**config.mk**
```make
export PLATFORM = asap7
export DESIGN_NAME = instruction_fetch
export DESIGN_NICKNAME = d
export VERILOG_FILES = /design/src/rtl/instruction_fetch.sv
export SDC_FILE = /design/constraint.sdc
export NUM_CORES = 1
export LEC_CHECK = 0
export BUFFER_PORTS_ARGS = -buffer_cell BUFx2_ASAP7_75t_R
export CAP_MARGIN = 40
export CORE_UTILIZATION = 46
export CORNER = BC
export CTS_CLUSTER_DIAMETER = 20
export DETAILED_ROUTE_END_ITERATION = 8
export PLACE_DENSITY = 0.81
export SYNTH_ARGS = -nofsm -noshare
export SYNTH_HDL_FRONTEND = slang
export SYNTH_SLANG_ARGS = --single-unit
```
**constraint.sdc**
```tcl
# times in ps, capacitances in fF
create_clock -name clk -period 160 [get_ports clk]
set_input_delay 0 -clock clk [delete_from_list [all_inputs] [get_ports clk]]
set_output_delay 0 -clock clk [all_outputs]
set_load 5 [all_outputs]
```
**src/rtl/instruction_fetch.sv**
```systemverilog
// Fetch stage: owns the PC, drives instruction_mem and registers each fetched
// instruction toward decode over a valid/ready handshake. It supports stalls,
// PC redirects and halting on a dedicated opcode.
module instruction_fetch #(
    parameter int unsigned ADDR_WIDTH = 8,
    parameter int unsigned DATA_WIDTH = 8,
    parameter int unsigned MEM_DEPTH  = 64,
    parameter int unsigned RESET_PC   = 0,
    parameter logic [DATA_WIDTH-1:0] HALT_OPCODE = DATA_WIDTH'(8'hFF)
) (
    input  logic                  clk,
    input  logic                  rst_n,
    output logic [ADDR_WIDTH-1:0] instruction_address,
    input  logic [DATA_WIDTH-1:0] instruction_data,
    output logic                  fetch_valid,
    input  logic                  fetch_ready,
    output logic [DATA_WIDTH-1:0] fetch_instruction,
    output logic [ADDR_WIDTH-1:0] fetch_pc,
    input  logic                  redirect_valid,
    input  logic [ADDR_WIDTH-1:0] redirect_target,
    output logic                  halted
);

    localparam logic [ADDR_WIDTH-1:0] LAST_PC  = ADDR_WIDTH'(MEM_DEPTH - 1);
    localparam logic [ADDR_WIDTH-1:0] START_PC = ADDR_WIDTH'(RESET_PC);

    typedef enum logic {
        RUN  = 1'b0,
        HALT = 1'b1
    } state_e;

    state_e                  state_q, state_d;
    logic [ADDR_WIDTH-1:0]   pc_q, pc_d;
    logic                    valid_q, valid_d;
    logic [DATA_WIDTH-1:0]   instr_q, instr_d;
    logic [ADDR_WIDTH-1:0]   fpc_q, fpc_d;
    logic [ADDR_WIDTH-1:0]   pc_next;
    logic                    load;

    // State and output registers, synchronous active-low reset
    always_ff @(posedge clk) begin
        if (!rst_n) begin
            state_q <= RUN;
            pc_q    <= START_PC;
            valid_q <= 1'b0;
            instr_q <= '0;
            fpc_q   <= '0;
        end else begin
            state_q <= state_d;
            pc_q    <= pc_d;
            valid_q <= valid_d;
            instr_q <= instr_d;
            fpc_q   <= fpc_d;
        end
    end

    // Next-state: redirect beats capture; capture only in RUN when the output slot frees up
    always_comb begin
        state_d = state_q;
        pc_d    = pc_q;
        valid_d = valid_q;
        instr_d = instr_q;
        fpc_d   = fpc_q;

        pc_next = (pc_q == LAST_PC) ? '0 : pc_q + ADDR_WIDTH'(1);
        load    = (state_q == RUN) && (!valid_q || fetch_ready) && !redirect_valid;

        if (redirect_valid) begin
            // Out-of-range targets fall back to address zero
            pc_d    = (redirect_target > LAST_PC) ? '0 : redirect_target;
            valid_d = 1'b0;
            state_d = RUN;
        end else if (load) begin
            instr_d = instruction_data;
            fpc_d   = pc_q;
            valid_d = 1'b1;
            if (instruction_data == HALT_OPCODE) begin
                state_d = HALT;
            end else begin
                pc_d = pc_next;
            end
        end else if ((state_q == HALT) && valid_q && fetch_ready) begin
            // Halt instruction drained by decode; nothing more is captured
            valid_d = 1'b0;
        end
    end

    assign instruction_address = pc_q;
    assign fetch_valid         = valid_q;
    assign fetch_instruction   = instr_q;
    assign fetch_pc            = fpc_q;
    assign halted              = (state_q == HALT);

endmodule

```
==> flow_summary.json, run 1 <==
{
  "status": "finished clean",
  "dpl_worst_slack_ps": 0.0176,
  "layout_setup_ws_ps": 1.68,
  "hold_path.startpoint": "redirect_target[5]",
  "fin_crit_sh_pct": 99.0,
  "cts_h_tree_depth": 1,
  "vias_per_cell": 6.10,
  "leakage_uw": 0.0158,
  "clk-insertion-delay-late_ps": 38,
  "vias": 1648,
  "routed-wl-m3_um": 203,
  "hp-class": "in -> reg",
  "cts_max_path_buffers": 2,
  "worst_ir_drop_vdd_v": 0.00539,
  "worstPathMaxFanout": 26,
  "port-buffer-count": 45,
  "m3_usage_pct": 15.3,
  "yosys_warnings": 1,
  "wl_um": 422,
  "syn-num-nets": 166,
  "synthesis.area_per_instance_um2": 0.123,
  "post-route-cell-area_um2": 25.4,
  "unrepaired_setup_endpoints_after_global_routing": "false",
  "sequential_cell_area_um2": 7.58,
  "cp_bufs_invs": 1,
  "top_level_ports": 46,
  "syn_to_final_growth_pct": 41.1,
  "crit_path_start_kind": "flop",
  "cp_num_cells": 5,
  "core_area_um2": 36.9,
  "drt_iter0_markers": 21,
  "syn_inst": 146,
  "place.gp.congestion": 0.499,
  "fp.dieW_um": 8.26,
  "gr-usage-m4_pct": 1.90,
  "wl_m2_um": 140,
  "setup.worst_path.class": "reg -> reg",
  "maxCapViolations": 0,
  "finalCriticalPeriod_ps": 158,
  "layout.nets": 247,
  "start_util_pct": 48.9,
  "ant_nets": 0,
  "minimum_setup_slack_among_reg_to_reg_paths_ps": 2,
  "m4_length_um": 33,
  "area_taken_by_multi_input_logic_gates_um2": 8.68,
  "timing.final.setup_violations": 0,
  "yosys_register_bits": 26,
  "numCtsBuffers": 3,
  "critical_path.cell_chain": "OAI21x1 -> OR2x2 -> BUFx12f -> NAND2x1 -> OA211x2",
  "cts_sink_cnt": 26,
  "die_h_um": 8.26,
  "slew_violations": 0,
  "worst_ep_required_time_ps": 190,
  "r2r_end": "fetch_pc[5]",
  "route.detailed.drc": 0,
  "drive_gt1_share_pct": 52.7,
  "hold-path-cell-count": 4,
  "cp_slowest_stage_delay_ps": 49,
  "worst_path_dominant_cell_family": "flip-flops",
  "area_after_detailed_placement_um2": 22.7,
  "power-per-cell-area_nw_per_um2": 20200,
  "cp_slowest_cell": "DFFHQNx1_ASAP7_75t_R",
  "grt_util_m2_pct": 15.6,
  "hold-path-endpoint": "instruction_address[5]",
  "reg2reg_from": "halted",
  "signal_arrival_time_at_the_worst_endpoint_ps": 188,
  "fillerInstances": 179,
  "setup_total_negative_slack_ps": 0,
  "place_hpwl_um": 298,
  "ys_seq_area_share_pct": 42.1,
  "antenna-diode-count": 0,
  "clkTransAtPathRegs_ps": 33,
  "tritoncts": "done",
  "setup.worst_path.end_class": "flop",
  "grt_max_degree": 27,
  "finalClockSkew_ps": 3.40,
  "design.die.area_um2": 68.2,
  "via_count_of_the_first_global_routing_pass": 1658,
  "max_slew.worst_pin.slew_ps": 54.5,
  "post_synth_num_cell_types": 23,
  "gr-max-usage-layer": "M2",
  "grt_usage_pct": 7.83,
  "detail_route.first_pass.iterations": 4,
  "post-route-util_pct": 68.9,
  "fmaxAchievable_ghz": 6.32,
  "placementRows": 22,
  "worstRegToRegCells": 5,
  "relSlewSlack_pct": 83.0,
  "grt_first_pass_wirelength_um": 683,
  "mappedNetlistArea_um2": 18.0,
  "routed_wire_length_per_instance_um": 1.56,
  "cts_root_buf": "BUFx2_ASAP7_75t_R",
  "grt_overflow_total": 0,
  "hold_viol_final": 0,
  "power.total_uw": 513
}
[final cells by class]
| cell class | instances | share of cell area (%) |
|---|---|---|
| Inverter | 28 | 4.87 |
| Timing Repair Buffer | 83 | 25.0 |
| Multi-Input combinational cell | 85 | 34.1 |
| Tap cell | 44 | 5.05 |
| Clock inverter | 1 | 0.287 |
| Clock buffer | 3 | 0.860 |
| Sequential cell | 26 | 29.8 |
[sequential cells by signal, summed over array words and instances (netlist names)]
register and count:
fetch_valid 1, fetch_pc 8, instruction_address 8, fetch_instruction 8
halted 1
[layout by cell type (no fill, tap or decap), drive strengths merged, types with 2 or more instances in the layout]
cell type,instances
AND3,5
AND4,4
AO21,4
AOI21,2
BUF,86
DFFHQN,26
INV,29
NAND2,21
NOR2,4
OA21,3
OA211,23
OAI21,2
OR3,9
OR4,2
OR5,2
[per-stage QoR]
step / instances / hold WS [ps]
floorplan: 146 / 7.27
global placement: 235 / 23.4
detailed placement: 235 / 23.7
CTS: 268 / 2.47
global route: 270 / 2.33
finish: 270 / 2.58
[what timing repair did]
action	in CTS	in global routing
gates resized for setup	0	3
hold buffers	29	0
endpoints found under the hold margin	16	0
setup buffers	0	2
endpoints found under the setup margin	0	5
[worst min-delay path: stages]
cell and delay (ps):
BUFx2_ASAP7_75t_R 10, BUFx2_ASAP7_75t_R 12, AND3x1_ASAP7_75t_R 11, OA211x2_ASAP7_75t_R 21
[where the power goes]
group	switching [uW]	internal, uW
clock network	76.6	29.6
registers	10.1	260
logic	72.1	65.4
total	159	355
[routing by layer]
layer,vias to the layer above,part of all wire [%]
M5,0,10
M4,38,7.8
M1,655,-
M7,-,0
M6,0,0
M2,837,33
M3,118,48
[kinds of logic (layout without fill, tap and decap cells)]
kind of cell / after synthesis / after routing / share of synthesized area (%)
flops: 26 / 26 / 42.1
buf+inv: 35 / 115 / 9.87
simple gates: 48 / 48 / 24.3
compound gates: 36 / 36 / 22.9
xor+xnor: 1 / 1 / 0.890
[worst max path at each step]
stage	end	startpoint
after floorplan	instruction_address[7]	instruction_address[1]
after global placement	instruction_address[7]	instruction_address[1]
after detailed placement	instruction_address[7]	instruction_address[1]
after CTS	instruction_address[6]	halted
after global routing	fetch_pc[5]	halted
final	fetch_pc[5]	halted
[Yosys cell counts]
master | n | area share, %
BUFx3_ASAP7_75t_R | 2 | 0.97
AND3x1_ASAP7_75t_R | 5 | 2.4
XNOR2x2_ASAP7_75t_R | 1 | 0.89
BUFx2_ASAP7_75t_R | 5 | 2.0
OR4x1_ASAP7_75t_R | 1 | 0.57
AOI21x1_ASAP7_75t_R | 2 | 1.3
OA21x2_ASAP7_75t_R | 3 | 1.7
INVx2_ASAP7_75t_R | 1 | 0.32
OR5x1_ASAP7_75t_R | 2 | 1.3
OR4x2_ASAP7_75t_R | 1 | 0.65
AO21x1_ASAP7_75t_R | 4 | 1.9
OA211x2_ASAP7_75t_R | 23 | 15
OAI21x1_ASAP7_75t_R | 2 | 1.3
OR3x1_ASAP7_75t_R | 9 | 4.4
DFFHQNx1_ASAP7_75t_R | 26 | 42
NAND2x1_ASAP7_75t_R | 21 | 10
AND4x1_ASAP7_75t_R | 3 | 1.7
INVx1_ASAP7_75t_R | 27 | 6.6
OR2x2_ASAP7_75t_R | 1 | 0.49
NOR2x1_ASAP7_75t_R | 4 | 1.9
OAI22x1_ASAP7_75t_R | 1 | 0.81
AOI211x1_ASAP7_75t_R | 1 | 0.97
AND4x2_ASAP7_75t_R | 1 | 0.65
(Power assumes the default switching activity.)
==> run 2: changes to the inputs <==
- CORE_UTILIZATION: 46 -> 50
- PLACE_DENSITY: 0.81 -> 0.83
- clock period: 160 -> 190 ps (I/O delays scaled with it)
==> run 2 against run 1 <==
Die area shrank 6.1%. Final area fell by 2.2%. Combinational power is 18% lower. Core utilization is 4.9 points higher. Final cell count fell by 2.2%. Setup slack gained 16 ps. Register-to-register slack gained 16 ps. Sequential cell count did not move. First-iteration DRC count down 48%. Largest cell class unchanged.
==> flow_summary.json, run 2 (synthesis results as in run 1) <==
{
  "syn_to_final_growth_pct": 37.9,
  "clkTransAtPathRegs_ps": 33,
  "clockPowerShare_pct": 21.1,
  "relSlewSlack_pct": 82.6,
  "die_h_um": 8.00,
  "mostFrequentLayoutCell": "BUFx2_ASAP7_75t_R",
  "fillerInstances": 184,
  "via_count_of_the_first_global_routing_pass": 1607,
  "layout.nets": 243,
  "design.die.area_um2": 64.0,
  "antenna-diode-count": 0,
  "cp_slowest_stage_delay_ps": 51,
  "grt_util_m2_pct": 15.0,
  "max_slew.worst_pin.slew_ps": 55.8,
  "detail_route.first_pass.iterations": 2,
  "routed_wire_length_per_instance_um": 1.55,
  "route.detailed.drc": 0,
  "setup.worst_path.class": "reg -> reg",
  "cp_bufs_invs": 0,
  "finalClockSkew_ps": 2.95,
  "vias": 1591,
  "drive_gt1_share_pct": 51.4,
  "numCtsBuffers": 3,
  "switching_share_of_power_pct": 31.2,
  "grt_overflow_total": 0,
  "timing.final.setup_violations": 0,
  "hp-class": "in -> reg",
  "worst_ir_drop_vdd_v": 0.00515,
  "cts_root_buf": "BUFx2_ASAP7_75t_R",
  "place_hpwl_um": 289,
  "fp.dieW_um": 8.00,
  "m3_usage_pct": 17.1,
  "hold_viol_final": 0,
  "unrepaired_setup_endpoints_after_global_routing": "false",
  "critical_path.cell_chain": "OR5x1 -> OR3x1 -> OAI21x1 -> AND4x2",
  "crit_path_start_kind": "flop",
  "finalHoldWorstSlack_ps": 1.95,
  "grt_first_pass_wirelength_um": 680,
  "share_comb_of_total_power_pct": 25.9,
  "signal_arrival_time_at_the_worst_endpoint_ps": 204,
  "p_seq_share_pct": 53.0,
  "vias_per_cell": 6.03,
  "start_util_pct": 53.5,
  "finalCriticalPeriod_ps": 172,
  "place.gp.congestion": 0.505,
  "setup_total_negative_slack_ps": 0,
  "top_level_ports": 46,
  "cts_h_tree_depth": 1,
  "cp_slowest_cell": "DFFHQNx1_ASAP7_75t_R",
  "cts_max_path_buffers": 2,
  "leakage_uw": 0.0149,
  "setup.worst_path.end_class": "flop",
  "slew_violations": 0,
  "postcts_resize_cnt": 0,
  "fin_crit_sh_pct": 90.6,
  "clk-insertion-delay-late_ps": 38,
  "switchingPower_uw": 134,
  "ant_nets": 0,
  "p_int_uw": 296,
  "cts_sink_cnt": 26,
  "post_cts_setup_buffers": 0,
  "power-per-cell-area_nw_per_um2": 17300,
  "status": "finished clean",
  "maxCapViolations": 0,
  "drt_iter0_markers": 11,
  "final_cell_mix": "BUFx2_ASAP7_75t_R, INVx1_ASAP7_75t_R, DFFHQNx1_ASAP7_75t_R, OA211x2_ASAP7_75t_R, NAND2x1_ASAP7_75t_R",
  "placementRows": 21,
  "gr-usage-m4_pct": 1.76,
  "worst_ep_required_time_ps": 222,
  "grt_usage_pct": 8.05,
  "tritoncts": "done",
  "worstPathMaxFanout": 5,
  "cts_hold_buf": 31,
  "port-buffer-count": 45,
  "wl_um": 410,
  "core_area_um2": 33.7,
  "grt_max_degree": 25,
  "fmaxAchievable_ghz": 5.81,
  "worst_path_dominant_cell_family": "simple AND/OR/NAND/NOR gates",
  "gr-max-usage-layer": "M3"
}
-- run 2: path summary, 6_finish.rpt --
check	startpoint	endpoint	slack (ps)	depth (start not counted)
worst max-delay path	instruction_address[1]	instruction_address[7]	18	4
worst min-delay path	redirect_target[2]	instruction_address[2]	2	4
worst max register to register	instruction_address[1]	instruction_address[7]	18	4
worst min register to register	halted	halted	52	2
-- run 2: final cells by class --
class | instances | area [um2] | area share [%]
timing repair buffer | 79 | 5.86 | 23.6
sequential | 26 | 7.58 | 30.5
clock inverter | 1 | 0.0729 | 0.293
inverter | 28 | 1.24 | 4.99
multi-input combinational | 85 | 8.66 | 34.8
tap | 42 | 1.22 | 4.93
clock buffer | 3 | 0.219 | 0.880
-- run 2: through the flow --
stage / power, uW / instance area [um2] / worst slack (ps) / instances / util [%]
6_report: 431 / 24.9 / 17.8 / 264 / 73.8
5_1_grt: 442 / 24.9 / 15.9 / 264 / 73.8
4_1_cts: 431 / 24.9 / 22.5 / 264 / 73.8
3_5_place_dp: 332 / 22.3 / 21.3 / 229 / 66.2
3_3_place_gp: 331 / 22.3 / 23.9 / 229 / 66.2
2_1_floorplan: 303 / 18.0 / 23.1 / 146 / -
-- run 2: tightest hold or removal path: cells and delay by family --
kind / cells / cell delay, ps
buffers and inverters: 2 / 23
AO/OA/AOI/OAI: 1 / 21
AND/OR/NAND/NOR: 1 / 10
-- run 2: per-layer routing --
layer  vias to the layer above  wire length [um]
M7                           -                 0
M6                           0                 0
M5                           0                38
M4                          39                29
M3                         100               208
M2                         805               134
M1                         647                 -
-- run 2: power groups by stage --
| stage | combinational [uW] | sequential (uW) | clock (uW) |
|---|---|---|---|
| 6_report | 112 | 228 | 90.9 |
| 5_1_grt | 116 | 229 | 97.6 |
| 4_1_cts | 111 | 228 | 91.5 |
| 3_5_place_dp | 96.3 | 236 | 0 |
| 3_3_place_gp | 95.2 | 235 | 0 |
| 2_1_floorplan | 67.9 | 235 | 0 |
==> run 3: changes to the inputs <==
==> constraint.sdc (replaced) <==
# times in ps, capacitances in fF
create_clock -name clk -period 190 [get_ports clk]
set_input_delay 28.5 -clock clk [delete_from_list [all_inputs] [get_ports clk]]
set_output_delay 28.5 -clock clk [all_outputs]
set_load 5 [all_outputs]
==> run 3 against run 2 <==
Final area decreased by 9.4%. Sequential share of layout area increased by 3.2 points. Largest power group unchanged. Combinational power decreased by 15%. Highest routed layer unchanged.
==> flow_summary.json, run 3 (synthesis results as in run 1) <==
{
  "routed-wl-m3_um": 164,
  "power-per-cell-area_nw_per_um2": 18400,
  "drt_iter0_markers": 59,
  "vias": 1445,
  "cts_max_path_buffers": 2,
  "switching_share_of_power_pct": 31.3,
  "grt_max_degree": 34,
  "fp.dieW_um": 8.00,
  "cp_slowest_stage_delay_ps": 50,
  "signal_arrival_time_at_the_worst_endpoint_ps": 200,
  "design.die.area_um2": 64.0,
  "setup.worst_path.end_class": "flop",
  "route.detailed.drc": 0,
  "timing.final.setup_violations": 0,
  "via_count_of_the_first_global_routing_pass": 1414,
  "worst_path_dominant_cell_family": "simple AND/OR/NAND/NOR gates",
  "final_cell_mix": "BUFx2_ASAP7_75t_R, INVx1_ASAP7_75t_R, DFFHQNx1_ASAP7_75t_R, OA211x2_ASAP7_75t_R, NAND2x1_ASAP7_75t_R",
  "placementRows": 21,
  "clk-insertion-delay-late_ps": 38,
  "postcts_resize_cnt": 0,
  "fmaxAchievable_ghz": 5.94,
  "place_hpwl_um": 277,
  "place.gp.congestion": 0.482,
  "switchingPower_uw": 130,
  "port-buffer-count": 45,
  "area_after_detailed_placement_um2": 22.2,
  "finalCriticalPeriod_ps": 168,
  "p_int_uw": 285,
  "wl_m2_um": 122,
  "antenna-diode-count": 0,
  "tritoncts": "done",
  "p_seq_share_pct": 55.0,
  "post_cts_setup_buffers": 0,
  "grt_first_pass_wirelength_um": 587,
  "worst_ep_required_time_ps": 222,
  "relSlewSlack_pct": 82.9,
  "layout.nets": 211,
  "cts_h_tree_depth": 1,
  "hp-class": "in -> reg",
  "vias_per_cell": 6.23,
  "hold_viol_final": 0,
  "fin_crit_sh_pct": 88.6,
  "share_comb_of_total_power_pct": 22.9,
  "cp_bufs_invs": 0,
  "syn_to_final_growth_pct": 24.9,
  "cts_sink_cnt": 26,
  "mostFrequentLayoutCell": "BUFx2_ASAP7_75t_R",
  "grt_usage_pct": 6.94,
  "ant_nets": 0,
  "numCtsBuffers": 3,
  "clockPowerShare_pct": 22.0,
  "core_area_um2": 33.7,
  "grt_overflow_total": 0,
  "worst_ir_drop_vdd_v": 0.00514,
  "critical_path.cell_chain": "OR5x1 -> OR3x1 -> OAI21x1 -> AND4x2",
  "setup_total_negative_slack_ps": 0,
  "cts_hold_buf": 0,
  "routed_wire_length_per_instance_um": 1.51,
  "top_level_ports": 46,
  "wl_um": 351,
  "start_util_pct": 53.5,
  "leakage_uw": 0.0135,
  "clkTransAtPathRegs_ps": 35,
  "top_layer_used": "M5",
  "finalClockSkew_ps": 1.96,
  "detail_route.first_pass.iterations": 2,
  "unrepaired_setup_endpoints_after_global_routing": "false",
  "worstPathMaxFanout": 5,
  "maxCapViolations": 0,
  "max_slew.worst_pin.slew_ps": 54.8,
  "setup.worst_path.class": "reg -> reg",
  "cts_root_buf": "BUFx2_ASAP7_75t_R",
  "drive_gt1_share_pct": 43.2,
  "post-route-cell-area_um2": 22.5,
  "crit_path_start_kind": "flop",
  "die_h_um": 8.00,
  "cp_slowest_cell": "DFFHQNx1_ASAP7_75t_R",
  "slew_violations": 0,
  "status": "finished clean",
  "m4_length_um": 30
}
run 3: metrics by stage:
| stage | utilization (%) | setup WS [ps] | instances | hold WS, ps | power [uW] |
|---|---|---|---|---|---|
| after detailed placement | 66.0 | 20.6 | 228 | 49.1 | 331 |
| after floorplan | - | 23.1 | 146 | 35.8 | 303 |
| after global routing | 66.8 | 19.1 | 232 | 6.78 | 425 |
| final | 66.8 | 21.6 | 232 | 8.02 | 414 |
| after global placement | 66.0 | 24.0 | 228 | 48.0 | 330 |
| after CTS | 66.8 | 22.6 | 232 | 8.56 | 415 |
run 3: path summary, 6_finish.rpt:
kind | startpoint | end | slack, ps | depth (start not counted)
min | instruction_data[7] | fetch_instruction[7] | 8 | 2
min reg2reg | instruction_address[6] | instruction_address[6] | 51 | 2
max reg2reg | instruction_address[1] | instruction_address[7] | 22 | 4
max | instruction_address[1] | instruction_address[7] | 22 | 4
run 3: area by class of cell:
class / instances / area (um2)
fillers: 198 / 11.2
multi-input cells: 85 / 8.66
inverters: 28 / 1.24
repair buffers: 47 / 3.51
clock inverters: 1 / 0.0729
flip-flops and latches: 26 / 7.58
well taps: 42 / 1.22
clock buffers: 3 / 0.219
run 3: power groups by stage:
stage / Combinational (uW) / Sequential [uW] / Clock [uW]
global route: 99.0 / 229 / 96.5
CTS: 95.5 / 228 / 91.1
detailed placement: 95.2 / 236 / 0
global placement: 94.6 / 235 / 0
finish: 95.0 / 228 / 91.3
floorplan: 67.9 / 235 / 0
run 3: routing by layer:
| layer | vias to the layer above | track usage (%) |
|---|---|---|
| M3 | 93 | 13.5 |
| M6 | 0 | 0 |
| M2 | 730 | 13.3 |
| M5 | 0 | 5.00 |
| M7 | - | 0 |
| M1 | 583 | - |
| M4 | 39 | 2.39 |
run 3: worst reg2reg max path: cells and delay by family, from the launching register on:
family / cells / stage delay, ps
flip-flops: 1 / 50
AND/OR/NAND/NOR: 3 / 103
AO/OA/AOI/OAI: 1 / 10
